===== src/rtl/delta_interp_if.sv =====
// delta_interp_if
//   Groups the segment-request, status and output-stream signals of
//   delta_interp.
//   Ports (signals):
//     start, y_base, delta : segment request (driver -> interpolator)
//     busy, sat, done      : segment status   (interpolator -> driver)
//     out_valid/out_ready  : sample stream handshake
//     out_data, out_index,
//     out_last             : sample payload
//   Modports:
//     slave  : the interpolator side (serves segment requests)
//     master : the requesting side (issues requests, consumes samples)
interface delta_interp_if #(
  parameter int X_DISPLACEMENT = 16,
  parameter int DSIZE          = 16,
  parameter int DT_I           = 8,
  parameter int DT_D           = 4
);
  localparam int IW = $clog2(X_DISPLACEMENT);

  logic                   start;
  logic [DSIZE-1:0]       y_base;
  logic [DT_I+DT_D-1:0]   delta;
  logic                   busy;
  logic                   out_valid;
  logic                   out_ready;
  logic [DSIZE-1:0]       out_data;
  logic [IW-1:0]          out_index;
  logic                   out_last;
  logic                   sat;
  logic                   done;

  modport slave (
    input  start, y_base, delta, out_ready,
    output busy, out_valid, out_data, out_index, out_last, sat, done
  );

  modport master (
    output start, y_base, delta, out_ready,
    input  busy, out_valid, out_data, out_index, out_last, sat, done
  );
endinterface


===== src/rtl/delta_interp.sv =====
// delta_interp
//   Walks one line segment of X_DISPLACEMENT steps. Starting from y_base it
//   adds the fixed-point slope (DT_I.DT_D) once per accepted sample and
//   emits a rounded (half up), saturated DSIZE-bit Y value per step on a
//   valid/ready stream.
//   Ports:
//     clock : rising-edge clock
//     rst_n : asynchronous active-low reset
//     bus   : delta_interp_if.slave (start/y_base/delta request, busy/sat/
//             done status, out_valid/out_ready/out_data/out_index/out_last)
module delta_interp #(
  parameter int X_DISPLACEMENT = 16,
  parameter int DSIZE          = 16,
  parameter int DT_I           = 8,
  parameter int DT_D           = 4
) (
  input  logic          clock,
  input  logic          rst_n,
  delta_interp_if.slave bus
);

  localparam int IW = $clog2(X_DISPLACEMENT);
  localparam int AW = DSIZE + DT_D;
  localparam int DW = DT_I + DT_D;
  localparam logic [IW-1:0] LAST_IDX = IW'(X_DISPLACEMENT - 1);
  localparam logic [AW:0]   HALF     = {{AW{1'b0}}, 1'b1} << (DT_D - 1);

  typedef enum logic [1:0] {IDLE, RUN, DONE} state_t;

  state_t          state_q, state_d;
  logic [AW-1:0]   acc_q, acc_d;
  logic [DW-1:0]   step_q, step_d;
  logic [IW-1:0]   index_q, index_d;
  logic            sat_q, sat_d;

  logic            handshake;
  logic            lastIdx;
  logic [AW:0]     sum;
  logic            addOvf;
  logic [DSIZE:0]  rndHi;
  logic [DT_D-1:0] rndLo;
  logic            roundOvf;
  logic            unusedRndLo;

  assign handshake = (state_q == RUN) && bus.out_ready;
  assign lastIdx   = (index_q == LAST_IDX);

  // One extra bit catches the carry-out of the step add.
  assign sum    = {1'b0, acc_q} + (AW+1)'(step_q);
  assign addOvf = sum[AW];

  // Round half up; the top bit of rndHi flags a result beyond DSIZE bits.
  assign {rndHi, rndLo} = {1'b0, acc_q} + HALF;
  assign roundOvf       = rndHi[DSIZE];
  // Fractional bits drop out once the sample has been rounded.
  assign unusedRndLo    = ^rndLo;

  // State register
  always_ff @(posedge clock or negedge rst_n) begin
    if (!rst_n) begin
      state_q <= IDLE;
    end else begin
      state_q <= state_d;
    end
  end

  // Next-state logic; start is only honoured in IDLE
  always_comb begin
    state_d = state_q;
    unique case (state_q)
      IDLE:    if (bus.start) state_d = RUN;
      RUN:     if (handshake && lastIdx) state_d = DONE;
      DONE:    state_d = IDLE;
      default: state_d = IDLE;
    endcase
  end

  // Datapath registers
  always_ff @(posedge clock or negedge rst_n) begin
    if (!rst_n) begin
      acc_q   <= '0;
      step_q  <= '0;
      index_q <= '0;
      sat_q   <= 1'b0;
    end else begin
      acc_q   <= acc_d;
      step_q  <= step_d;
      index_q <= index_d;
      sat_q   <= sat_d;
    end
  end

  // A clamped accumulator stays all-ones because any further add carries out
  always_comb begin
    acc_d   = acc_q;
    step_d  = step_q;
    index_d = index_q;
    sat_d   = sat_q;
    if (state_q == IDLE && bus.start) begin
      acc_d   = {bus.y_base, {DT_D{1'b0}}};
      step_d  = bus.delta;
      index_d = '0;
      sat_d   = 1'b0;
    end else if (handshake) begin
      sat_d = sat_q | roundOvf;
      if (!lastIdx) begin
        index_d = index_q + 1'b1;
        acc_d   = addOvf ? {AW{1'b1}} : sum[AW-1:0];
        sat_d   = sat_q | roundOvf | addOvf;
      end
    end
  end

  // Outputs; sat also reflects a clamp of the sample currently on offer
  always_comb begin
    bus.busy      = (state_q != IDLE);
    bus.out_valid = (state_q == RUN);
    bus.out_data  = '0;
    bus.out_index = '0;
    bus.out_last  = 1'b0;
    bus.done      = (state_q == DONE);
    bus.sat       = sat_q;
    if (state_q == RUN) begin
      bus.out_data  = roundOvf ? {DSIZE{1'b1}} : rndHi[DSIZE-1:0];
      bus.out_index = index_q;
      bus.out_last  = lastIdx;
      bus.sat       = sat_q | roundOvf;
    end
  end

endmodule


===== src/flat_wrapper.sv =====
// flat-port wrapper written by rule: the top's interface ports become plain ports
module delta_interp_flat 
#(
  parameter int X_DISPLACEMENT = 16,
  parameter int DSIZE          = 16,
  parameter int DT_I           = 8,
  parameter int DT_D           = 4
)
  (clock, rst_n, bus_start, bus_y_base, bus_delta, bus_out_ready, bus_busy, bus_out_valid, bus_out_data, bus_out_index, bus_out_last, bus_sat, bus_done);
  delta_interp_if #(.X_DISPLACEMENT(X_DISPLACEMENT), .DSIZE(DSIZE), .DT_I(DT_I), .DT_D(DT_D)) bus_i ();
  input  logic clock;
  input  logic rst_n;
  input wire logic [$bits(bus_i.start)-1:0] bus_start;
  input wire logic [$bits(bus_i.y_base)-1:0] bus_y_base;
  input wire logic [$bits(bus_i.delta)-1:0] bus_delta;
  input wire logic [$bits(bus_i.out_ready)-1:0] bus_out_ready;
  output wire logic [$bits(bus_i.busy)-1:0] bus_busy;
  output wire logic [$bits(bus_i.out_valid)-1:0] bus_out_valid;
  output wire logic [$bits(bus_i.out_data)-1:0] bus_out_data;
  output wire logic [$bits(bus_i.out_index)-1:0] bus_out_index;
  output wire logic [$bits(bus_i.out_last)-1:0] bus_out_last;
  output wire logic [$bits(bus_i.sat)-1:0] bus_sat;
  output wire logic [$bits(bus_i.done)-1:0] bus_done;
  assign bus_i.start = bus_start;
  assign bus_i.y_base = bus_y_base;
  assign bus_i.delta = bus_delta;
  assign bus_i.out_ready = bus_out_ready;
  assign bus_busy = bus_i.busy;
  assign bus_out_valid = bus_i.out_valid;
  assign bus_out_data = bus_i.out_data;
  assign bus_out_index = bus_i.out_index;
  assign bus_out_last = bus_i.out_last;
  assign bus_sat = bus_i.sat;
  assign bus_done = bus_i.done;
  delta_interp #(.X_DISPLACEMENT(X_DISPLACEMENT), .DSIZE(DSIZE), .DT_I(DT_I), .DT_D(DT_D)) u_core (.clock(clock), .rst_n(rst_n), .bus(bus_i));
endmodule

===== config.mk =====
export PLATFORM = ihp-sg13g2
export DESIGN_NAME = delta_interp_flat
export DESIGN_NICKNAME = d
export VERILOG_FILES = /design/src/rtl/delta_interp_if.sv /design/src/rtl/delta_interp.sv /design/src/flat_wrapper.sv
export SDC_FILE = /design/constraint.sdc
export NUM_CORES = 1
export LEC_CHECK = 0
export BUFFER_PORTS_ARGS = -buffer_cell sg13g2_buf_2
export CELL_PAD_IN_SITES_DETAIL_PLACEMENT = 0
export CELL_PAD_IN_SITES_GLOBAL_PLACEMENT = 1
export CORE_MARGIN = 18
export CORE_UTILIZATION = 30
export CTS_BUF_LIST = sg13g2_buf_8
export DETAILED_ROUTE_END_ITERATION = 8
export GPL_ROUTABILITY_DRIVEN = 0
export PLACE_DENSITY_LB_ADDON = 0.2
export SLEW_MARGIN = 20
export SYNTH_ARGS = -nofsm -noshare
export SYNTH_HDL_FRONTEND = slang
export SYNTH_SLANG_ARGS = --single-unit

===== constraint.sdc =====
create_clock -name clock -period 1.8 [get_ports clock]
set_clock_uncertainty 0.05 [all_clocks]
set_input_delay 0.18 -clock clock [delete_from_list [all_inputs] [get_ports clock]]
set_output_delay 0.18 -clock clock [all_outputs]
set_load 0.05 [all_outputs]

Yosys cells after proc, flatten, opt, wreduce, memory -nomap -nowiden
Cells that the tools add are included.
- word-level logic and storage cells: 42
- input bits: 32
- register bits: 39
- output and inout bits: 25
- bitwise operators: 2
- reduce and logical (&&, ||, !) cells: 8
- equal/unequal tests: 6
- $add $sub $neg: 3
- mux-type cells: 18
- operators by type and width (operator ; number):
    two-way mux 20 bit ; 4
    two-way mux 16 bit ; 2
    adder 20 x 12 -> 21 bit ; 1
    adder 20 x 4 -> 21 bit (second input constant) ; 1
    two-way mux 4 bit ; 4
    two-way mux 1 bit ; 5
    adder 4 x 1 -> 4 bit (second input constant) ; 1
    equality test 4 bit (second input constant) ; 1
    two-way mux 2 bit ; 2
    != test 2 bit (second input constant) ; 2
    one-hot mux 2 bit (2 select lines) ; 1
    AND reduction 2 bit ; 2
    nonzero test 2 bit ; 2
    logical AND 1 bit ; 3
    equality test 2 x 1 -> 1 bit (second input constant) ; 1
    equality test 2 bit (second input constant) ; 1
    zero test 2 bit ; 1
    != test 2 x 1 -> 1 bit (second input constant) ; 1
    OR 1 bit ; 2

Longest topological paths before layout
Gate-level depths: netlist of the first run.
- depth in word-level cells: 6
- depth in mapped cells: 12
- mapped depth without buffers: 9

Worst setup path after synthesis of the first run
OpenSTA, ideal clock, no wires.
- path kind: register to output
- from: reg u_core.acc_q[5]
- to: out bus_out_data[14]
- cell stages (with the launch flop): 10
- data required time: 1.570 ns
- arrival: 1.715 ns
- path buffers: 1
- setup slack: -0.145 ns
- cells stage by stage: dfrbpq_1 > buf_2 > and4_1 > and2_1 > nand3_1 > nor2_1 > nand2_1 > nor2_1 > a21oi_1 > nor3_1
- word-level cells in the longest chain between the ends: 3
- RTL lines (element ; RTL line ; text):
    from (decl) ; delta_interp.sv:31 ; logic [AW-1:0] acc_q, acc_d;
    from (signal assigned) ; delta_interp.sv:81 ; acc_q <= '0;
    from (signal assigned) ; delta_interp.sv:86 ; acc_q <= acc_d;
    adder 20 x 4 -> 21 bit ; delta_interp.sv:53 ; assign {rndHi, rndLo} = {1'b0, acc_q} + HALF;
    two-way mux 16 bit ; delta_interp.sv:124 ; bus.out_data = roundOvf ? {DSIZE{1'b1}} : rndHi[DSIZE-1:0];
    two-way mux 16 bit ; delta_interp.sv:123 ; if (state_q == RUN) begin
    to (decl) ; flat_wrapper.sv:19 ; output wire logic [$bits(bus_i.out_data)-1:0] bus_out_data;
No other way between the ends.

Final worst setup path of the first run
- from: reg u_core.acc_q[6]
- to: out bus_out_data[10]
The elaborated chain is that of the path after synthesis.

==> results.ini, run 1 <==
[worst_setup_path]
r2r_setup_slack_ps = 40
start_kind = flop
r2r_start = u_core.step_q[0]$_DFFE_PN0P_
path_max_fanout = 5
crit_start = u_core.acc_q[6]$_DFFE_PN0P_
crit_required_ps = 1570
worstPathArrival_ps = 1580
crit_type = flop to output pin
end_kind = output pin
r2r_end = u_core.acc_q[2]$_DFFE_PN0P_
reg2reg_depth = 18

[cts]
hold_buffers = 0
h-tree-depth = 3
clkTransAtPathRegs_ps = 30
cts_root_buf = buf_8
numCtsBuffers = 9
clk_latency_ps = 170
cts_tree = done
clock_path_buffers = 2
cts_num_sinks = 39

[finish]
area_growth_pct = 29.83
regArea_mm2 = 0.001921
nets = 534
drive_gt1_share_pct = 23.75
finalNonFillerCells = 501
multi_input_area_mm2 = 0.003094
fillers = 1103
finish.instance_area_mm2 = 0.006688
fin_util_pct = 39.86
diodes = 0

[sta]
finalSetupTns_ps = -13.65
rsz0062_at_grt = yes
relSlewSlack_pct = 88.60
max_freq_mhz = 551.4
finalWorstSetupSlack_ps = -13.65
drv_slew = 0
finalHoldViolations = 0
finalCritPeriodShare_pct = 100.8
fin_crit_ps = 1814
tightest_slew_ps = 285.9
setup_viol = 1
drv_fanout = 0

[min_path]
whs_endpoint = u_core.acc_q[19]$_DFFE_PN0P_
hold_start = bus_y_base[15]
hp-class = primary input to flop
min_delay_path_depth = 3

[status]
status = complete, but fails checks
violations = setup timing

[global_routing]
grt_pass1_wl_um = 19760
grt_antenna_before_repair = 0
grt_overflow_total = 0
grt_max_degree = 9
track_usage_pct = 6.150
grt_pass1_vias = 3011

[routing]
vias_per_cell = 5.944
drc_errors = 0
dr.first_iter.drc_count = 151
first_pass_iters = 4
wl_per_cell_um = 25.23
drtAntennaViolNets = 0
wl_metal2_um = 6650
routed-wl-metal4_um = 265
drt-total-wl_um = 12640
dr_wl_metal3_um = 5723
vias = 2978

[floorplanning]
die_width_um = 167.0
dieArea_mm2 = 0.02790
core_area_mm2 = 0.01678
die_h_um = 167.0
fp-row-count = 34
taps = 0
start_util_pct = 30.70
io_pins = 57

[pwr]
seqPwrFrac_pct = 34.4
max-vdd-ir-drop_mv = 12.32
p_int_mw = 3.654
p_comb_share_pct = 55.5
p_sw_mw = 2.423
p_total_mw = 6.077
p_leak_nw = 661.8
power.share.clock_pct = 10.1
powerDensity_mw_per_mm2 = 908.7
swShare_pct = 39.87

[place]
dp_hpwl_um = 9826
dp.cells = 458
io_buffers = 56
place_area_mm2 = 0.005886

[yosys]
synthDistinctLibCells = 32
ys_seq_elements = 39
synth_nets = 402
syn_inst = 370
syn-cell-area_mm2 = 0.005151
ys_seq_area_share_pct = 37.09
syn_avg_cell_area_um2 = 13.92
ys_warn_count = 1

[job]
maxCapViolCount = 0

[placed cells by master (no fill, tap or decap), types with 13 or more instances in the layout]
cell type and count:
a21oi_1 15, nor2_1 27, nand3_1 17, inv_1 21, buf_1 75, xnor2_1 13
dfrbpq_1 33, a21oi_2 14, and2_1 15, buf_8 20, nand2_1 42, buf_2 47
o21ai_1 40
[power by group through the flow]
stage               clock [mW]  combinational [mW]  sequential, mW
floorplan                    0                2.22            1.99
global placement             0                2.88            2.09
detailed placement           0                2.89            2.09
CTS                      0.628                3.11            2.09
global route             0.664                3.70            2.14
finish                   0.614                3.37            2.09
[layout make-up]
class                   count  share of cell area [%]
repair buffers            141                   20.13
multi-input cells         291                   46.26
clock buffers               9                   3.174
inverters                  20                   1.628
clock inverters             1                 0.08139
flip-flops and latches     39                   28.73
[worst max path at each step]
stage / endpoint / slack, ps / cells after the start
5_1_grt: u_core.acc_q[2]$_DFFE_PN0P_ / -120 / 18
4_1_cts: bus_out_data[10] / 0.8 / 9
3_5_place_dp: u_core.acc_q[1]$_DFFE_PN0P_ / -40 / 9
3_3_place_gp: u_core.acc_q[2]$_DFFE_PN0P_ / 30 / 9
2_1_floorplan: bus_out_data[10] / 3 / 7
6_report: bus_out_data[10] / -10 / 9
[cells by family after synthesis]
group	after synthesis	synth area share, %
buf+inv	40	5.707
flops	39	37.09
simple gates	161	27.48
mux	13	4.650
xor+xnor	22	6.200
compound gates	95	18.87
[worst max-delay path, cell delays in order, from the launching register on]
cell and delay [ps]:
dfrbpq_2 190, and4_1 160, and2_2 110, nand3_1 120, buf_2 120, nor3_2 120, buf_2 130, nand3_1 80
a221oi_1 180, buf_4 180
[metal layers]
| metal | track usage [%] | up-vias | share of wire, % |
|---|---|---|---|
| Metal1 | - | 1587 | - |
| Metal3 | 9.883 | 52 | 45 |
| Metal5 | 0 | - | 0 |
| Metal4 | 0.08157 | 0 | 2.1 |
| Metal2 | 15.29 | 1339 | 53 |
[synthesized netlist by cell type]
cell type  count  area share [%]
dfrbpq_1      39              37
nand2b_1       2            0.35
and2_1        17             3.0
nor2_2         1            0.21
a221oi_1       9             2.5
a21oi_1       26             4.6
buf_8          2            0.92
or3_1          2            0.49
xnor2_1       13             3.7
xor2_1         9             2.5
nand3_1       17             3.0
and4_2         1            0.32
buf_2          4            0.70
nand2_1       44             6.2
or2_1          8             1.4
a21oi_2        3            0.85
mux2_2         2            0.77
and3_1         5             1.2
nand3b_1       2            0.49
nor4_1         1            0.21
a22oi_1        9             1.9
and4_1         7             2.0
mux2_1        11             3.9
a21o_1         8             2.0
or2_2          3            0.63
inv_1         20             2.1
nor2b_1        2            0.35
nor3_1        14             2.5
nand4_1        3            0.63
nor2_1        32             4.5
buf_1         14             2.0
o21ai_1       40             7.0
[registers in the layout, indices dropped and copies added, names as in the netlist]
| name | cells |
|---|---|
| u_core.step_q | 12 |
| u_core.acc_q | 20 |
| u_core.sat_q | 1 |
| u_core.state_q | 2 |
| u_core.index_q | 4 |
[stage by stage]
stage	hold slack (ps)	setup WS, ps
after floorplan	225.6	2.684
after CTS	103.3	0.8479
after global placement	251.1	26.65
after detailed placement	250.0	-40.47
after global routing	89.01	-124.5
final	115.2	-13.65
[what timing repair did]
action	CTS	global route
setup buffers	19	14
resized for setup	24	38
pin swaps	10	30
setup endpoints to repair	23	36
No activity file was read; power rests on OpenSTA's default activity.
==> run 2: changes to the inputs <==
CORE_UTILIZATION = 45   (was 30)
clock period = 1.9 ns   (was 1.8 ns; I/O delays follow)
==> results.ini, run 2 (synthesis results as in run 1) <==
[sta]
setup_viol = 0
tightest_slew_ps = 248.6
finalCritPeriodShare_pct = 97.79
finalHoldViolations = 0
finalSetupTns_ps = 0
fin_crit_ps = 1858
drv_slew = 0
drv_fanout = 0
finalWorstSetupSlack_ps = 42.05
max_freq_mhz = 538.2
rsz0062_at_grt = yes
relSlewSlack_pct = 90.09

[place]
io_buffers = 56
pre_cts_slack_ps = 16.67
dp_hpwl_um = 8844
dp.cells = 450

[routing]
dr.first_iter.drc_count = 206
vias_per_cell = 6.071
drc_errors = 0
drtAntennaViolNets = 0
first_pass_iters = 4
vias = 3011
drt-total-wl_um = 11610
wl_per_cell_um = 23.40

[finish]
layout_common_cells = buf_1 (72), buf_2 (52), nand2_1 (43)
largest_register_ffs = 20
largest-register = u_core.acc_q
drive_gt1_share_pct = 19.96
nets = 529
layout_commonest_cell = buf_1
diodes = 0
finalNonFillerCells = 496
area_growth_pct = 25.40
top_regs = u_core.acc_q (20), u_core.step_q (12), u_core.index_q (4)
fin_util_pct = 57.27

[floorplanning]
fp-row-count = 28
dieArea_mm2 = 0.02045
start_util_pct = 45.67
core_area_mm2 = 0.01128
die_h_um = 143.0
die_width_um = 143.0
io_pins = 57
taps = 0

[worst_setup_path]
worstPathArrival_ps = 1620
crit_required_ps = 1660
reg2reg_depth = 10
r2r_start = u_core.acc_q[0]$_DFFE_PN0P_
end_kind = output pin
crit_type = flop to output pin
r2r_end = u_core.acc_q[4]$_DFFE_PN0P_
start_kind = flop
r2r_setup_slack_ps = 160
path_max_fanout = 4
crit_start = u_core.acc_q[6]$_DFFE_PN0P_

[job]
maxCapViolCount = 0

[global_routing]
grt_pass1_vias = 3029
grt_antenna_before_repair = 0
grt_overflow_total = 0
track_usage_pct = 7.846
grt_pass1_wl_um = 18250
grt_max_degree = 9

[pwr]
powerDensity_mw_per_mm2 = 851.4
p_leak_nw = 336.3
p_total_mw = 5.500
max-vdd-ir-drop_mv = 6.548

[min_path]
min_delay_path_depth = 3
hold_start = bus_delta[5]
whs_endpoint = u_core.step_q[5]$_DFFE_PN0P_
hp-class = primary input to flop

[cts]
clk_latency_ps = 170
numCtsBuffers = 9
h-tree-depth = 3
cts_root_buf = buf_8
clock_path_buffers = 2
cts_num_sinks = 39
clkTransAtPathRegs_ps = 30
cts_tree = done

[status]
status = complete, no violations

[run 2: cell types whose count changed in the layout (fill, tap and decap cells not counted), moves of 3 or more]
cell,delta
nor3_1,+4
buf_1,-3
nor3_2,-4
buf_8,-6
a21oi_1,+10
a21oi_2,-10
buf_2,+5
[run 2: final cells by class]
| type | count | area [um^2] |
|---|---|---|
| fill | 642 | 4819 |
| clock inverter | 1 | 5.443 |
| inverter | 20 | 108.9 |
| sequential | 39 | 1921 |
| timing repair buffer | 136 | 1214 |
| multi-input combinational | 291 | 2997 |
| clock buffer | 9 | 212.3 |
[run 2: how the worst max path moves through the flow]
stage          cells after the start                      endpoint  slack, ps
5_1_grt                            9              bus_out_data[10]        -70
3_3_place_gp                      10  u_core.acc_q[10]$_DFFE_PN0P_         70
2_1_floorplan                     10              bus_out_data[13]         -8
6_report                           9              bus_out_data[10]         40
4_1_cts                            9              bus_out_data[10]          8
3_5_place_dp                      10  u_core.acc_q[10]$_DFFE_PN0P_         20
[run 2: critical path, cell delays in order (launching register included)]
cell and delay [ps]:
dfrbpq_2 190, and4_1 170, and2_2 120, nand3_1 140
buf_2 140, nor3_2 130, buf_2 120, nand3_1 80
a221oi_1 180, buf_4 170
[run 2: where the power goes]
group | switching (mW) | internal (mW)
Clock | 0.217 | 0.349
Combinational | 1.69 | 1.27
Sequential | 0.287 | 1.69
[run 2: timing repair]
item	in CTS	in global routing
setup buffers	1	37
pin swaps	0	10
hold buffers	0	0
endpoints found under the setup margin	13	34
resized for setup	6	27
[run 2: stage by stage]
step                      hold WS (ps)  area [um^2]
final                            127.2         6459
after global routing             101.0         6459
after CTS                        110.6         6056
after detailed placement         261.5         5812
after global placement           256.6         5812
after floorplan                  230.9         5166
[run 2: routing by layer]
| metal | wire, um | vias up | track usage [%] |
|---|---|---|---|
| Metal5 | 0 | - | 0 |
| Metal4 | 417 | 0 | 0.1152 |
| Metal3 | 5053 | 61 | 12.69 |
| Metal2 | 6136 | 1380 | 19.33 |
| Metal1 | - | 1570 | - |
==> run 3: changes to the inputs <==
GPL_TIMING_DRIVEN = 0   (was unset)
==> results.ini, run 3 (synthesis results as in run 1) <==
[floorplanning]
core_area_mm2 = 0.01128
taps = 0
die_h_um = 143.0
dieArea_mm2 = 0.02045
io_pins = 57
die_width_um = 143.0
fp-row-count = 28
start_util_pct = 45.67

[sta]
drv_fanout = 0
max_freq_mhz = 540.3
setup_viol = 0
drv_slew = 0
finalCritPeriodShare_pct = 97.41
tightest_slew_ps = 282.6
fin_crit_ps = 1851
finalSetupTns_ps = 0
rsz0062_at_grt = yes
relSlewSlack_pct = 88.73
finalHoldViolations = 0
finalWorstSetupSlack_ps = 49.25

[cts]
h-tree-depth = 3
clkTransAtPathRegs_ps = 30
clock_path_buffers = 2
cts_tree = done
numCtsBuffers = 9
cts_root_buf = buf_8
cts_num_sinks = 39
clk_latency_ps = 170

[global_routing]
grt_max_degree = 9
grt_antenna_before_repair = 0
grt_pass1_vias = 2981
grt_pass1_wl_um = 19630
metal3_usage_pct = 13.56
grt-busiest-layer = Metal2
grt_use_metal2_pct = 22.35
grt_use_metal4_pct = 0
grt_overflow_total = 0
track_usage_pct = 8.724

[pwr]
seqPwrFrac_pct = 34.1
p_sw_mw = 2.284
swShare_pct = 39.49
p_comb_share_pct = 55.9
p_leak_nw = 324.6
p_int_mw = 3.500
power.share.clock_pct = 10.0
p_total_mw = 5.785
max-vdd-ir-drop_mv = 7.734
powerDensity_mw_per_mm2 = 850.6

[place]
dp_hpwl_um = 9665
io_buffers = 56
place_area_mm2 = 0.005862
pre_cts_slack_ps = -371.3

[worst_setup_path]
crit_type = flop to output pin
crit_required_ps = 1660
end_kind = output pin
path_max_fanout = 8
worstPathArrival_ps = 1610
start_kind = flop

[routing]
drtAntennaViolNets = 0
dr.first_iter.drc_count = 226
drt-total-wl_um = 12800
vias = 3048
drc_errors = 0
wl_per_cell_um = 25.54
vias_per_cell = 6.084
first_pass_iters = 4

[finish]
top_regs = u_core.acc_q (20), u_core.step_q (12), u_core.index_q (4)
drive_gt1_share_pct = 24.95
largest_register_ffs = 20
layout_commonest_cell = buf_1
fillers = 627
diodes = 0
fin_util_pct = 60.30
largest-register = u_core.acc_q
finish.instance_area_mm2 = 0.006800
layout_common_cells = buf_1 (60), buf_2 (54), nand2_1 (41)
nets = 534
area_growth_pct = 32.02

[status]
status = complete, no violations

[min_path]
hp-class = primary input to flop

[job]
maxCapViolCount = 0

## run 3: cell count changes in the layout (fill, tap and decap cells not counted), sizes merged
cell,before,now
buf,145,150
## run 3: final timing paths
path                       slack, ps                            to                   startpoint  depth (start not counted)
max reg2reg                       80      u_core.sat_q$_DFFE_PN0P_  u_core.acc_q[6]$_DFFE_PN0P_                         18
min in group asynchronous        480  u_core.step_q[8]$_DFFE_PN0P_                        rst_n                          3
min                              120  u_core.step_q[1]$_DFFE_PN0P_                 bus_delta[1]                          3
max in group asynchronous        920  u_core.step_q[1]$_DFFE_PN0P_                        rst_n                          4
min reg2reg                      260      u_core.sat_q$_DFFE_PN0P_     u_core.sat_q$_DFFE_PN0P_                          2
max                               50              bus_out_data[13]  u_core.acc_q[6]$_DFFE_PN0P_                         13
## run 3: metal layers
layer | routed length, um | part of all wire [%]
Metal4 | 564 | 4.4
Metal5 | 0 | 0
Metal3 | 5592 | 44
Metal2 | 6639 | 52
## run 3: worst max-delay path, cell delays in order, from the launching register on
cell	delay, ps
dfrbpq_2	190
buf_8	80
and4_1	150
and2_2	120
nand3_1	80
buf_4	100
buf_8	70
nor3_2	70
buf_1	100
nand2_2	70
buf_8	90
buf_16	80
a21oi_2	80
buf_8	110
## run 3: stage by stage
step / instances / hold slack, ps
after floorplan: 370 / 230.9
after global placement: 426 / 241.1
after detailed placement: 452 / 246.7
after CTS: 485 / 116.5
after global routing: 501 / 119.7
final: 501 / 124.4
## run 3: final cells by class
cell class              count  area [um^2]  share of cell area, %
repair buffers            123         1325                  19.48
clock buffers               9        212.3                  3.122
flip-flops and latches     39         1918                  28.20
multi-input cells         291         3045                  44.77
plain buffers              18        186.9                  2.748
clock inverters             1        5.443                0.08004
inverters                  20        108.9                  1.601
## run 3: what timing repair did
| action | 4_1_cts | 5_1_grt |
|---|---|---|
| pin swaps | 8 | 25 |
| setup endpoints to repair | 27 | 36 |
| setup buffers | 25 | 20 |
| hold buffers | 0 | 0 |
| resized for setup | 52 | 29 |
## run 3: power groups by stage
stage          registers [mW]  logic, mW  clock network (mW)
2_1_floorplan            1.88       2.09                   0
3_3_place_gp             1.94       2.64                   0
3_5_place_dp             1.95       2.75                   0
4_1_cts                  1.96       3.04               0.583
5_1_grt                  2.01       3.52               0.618
6_report                 1.97       3.24               0.577
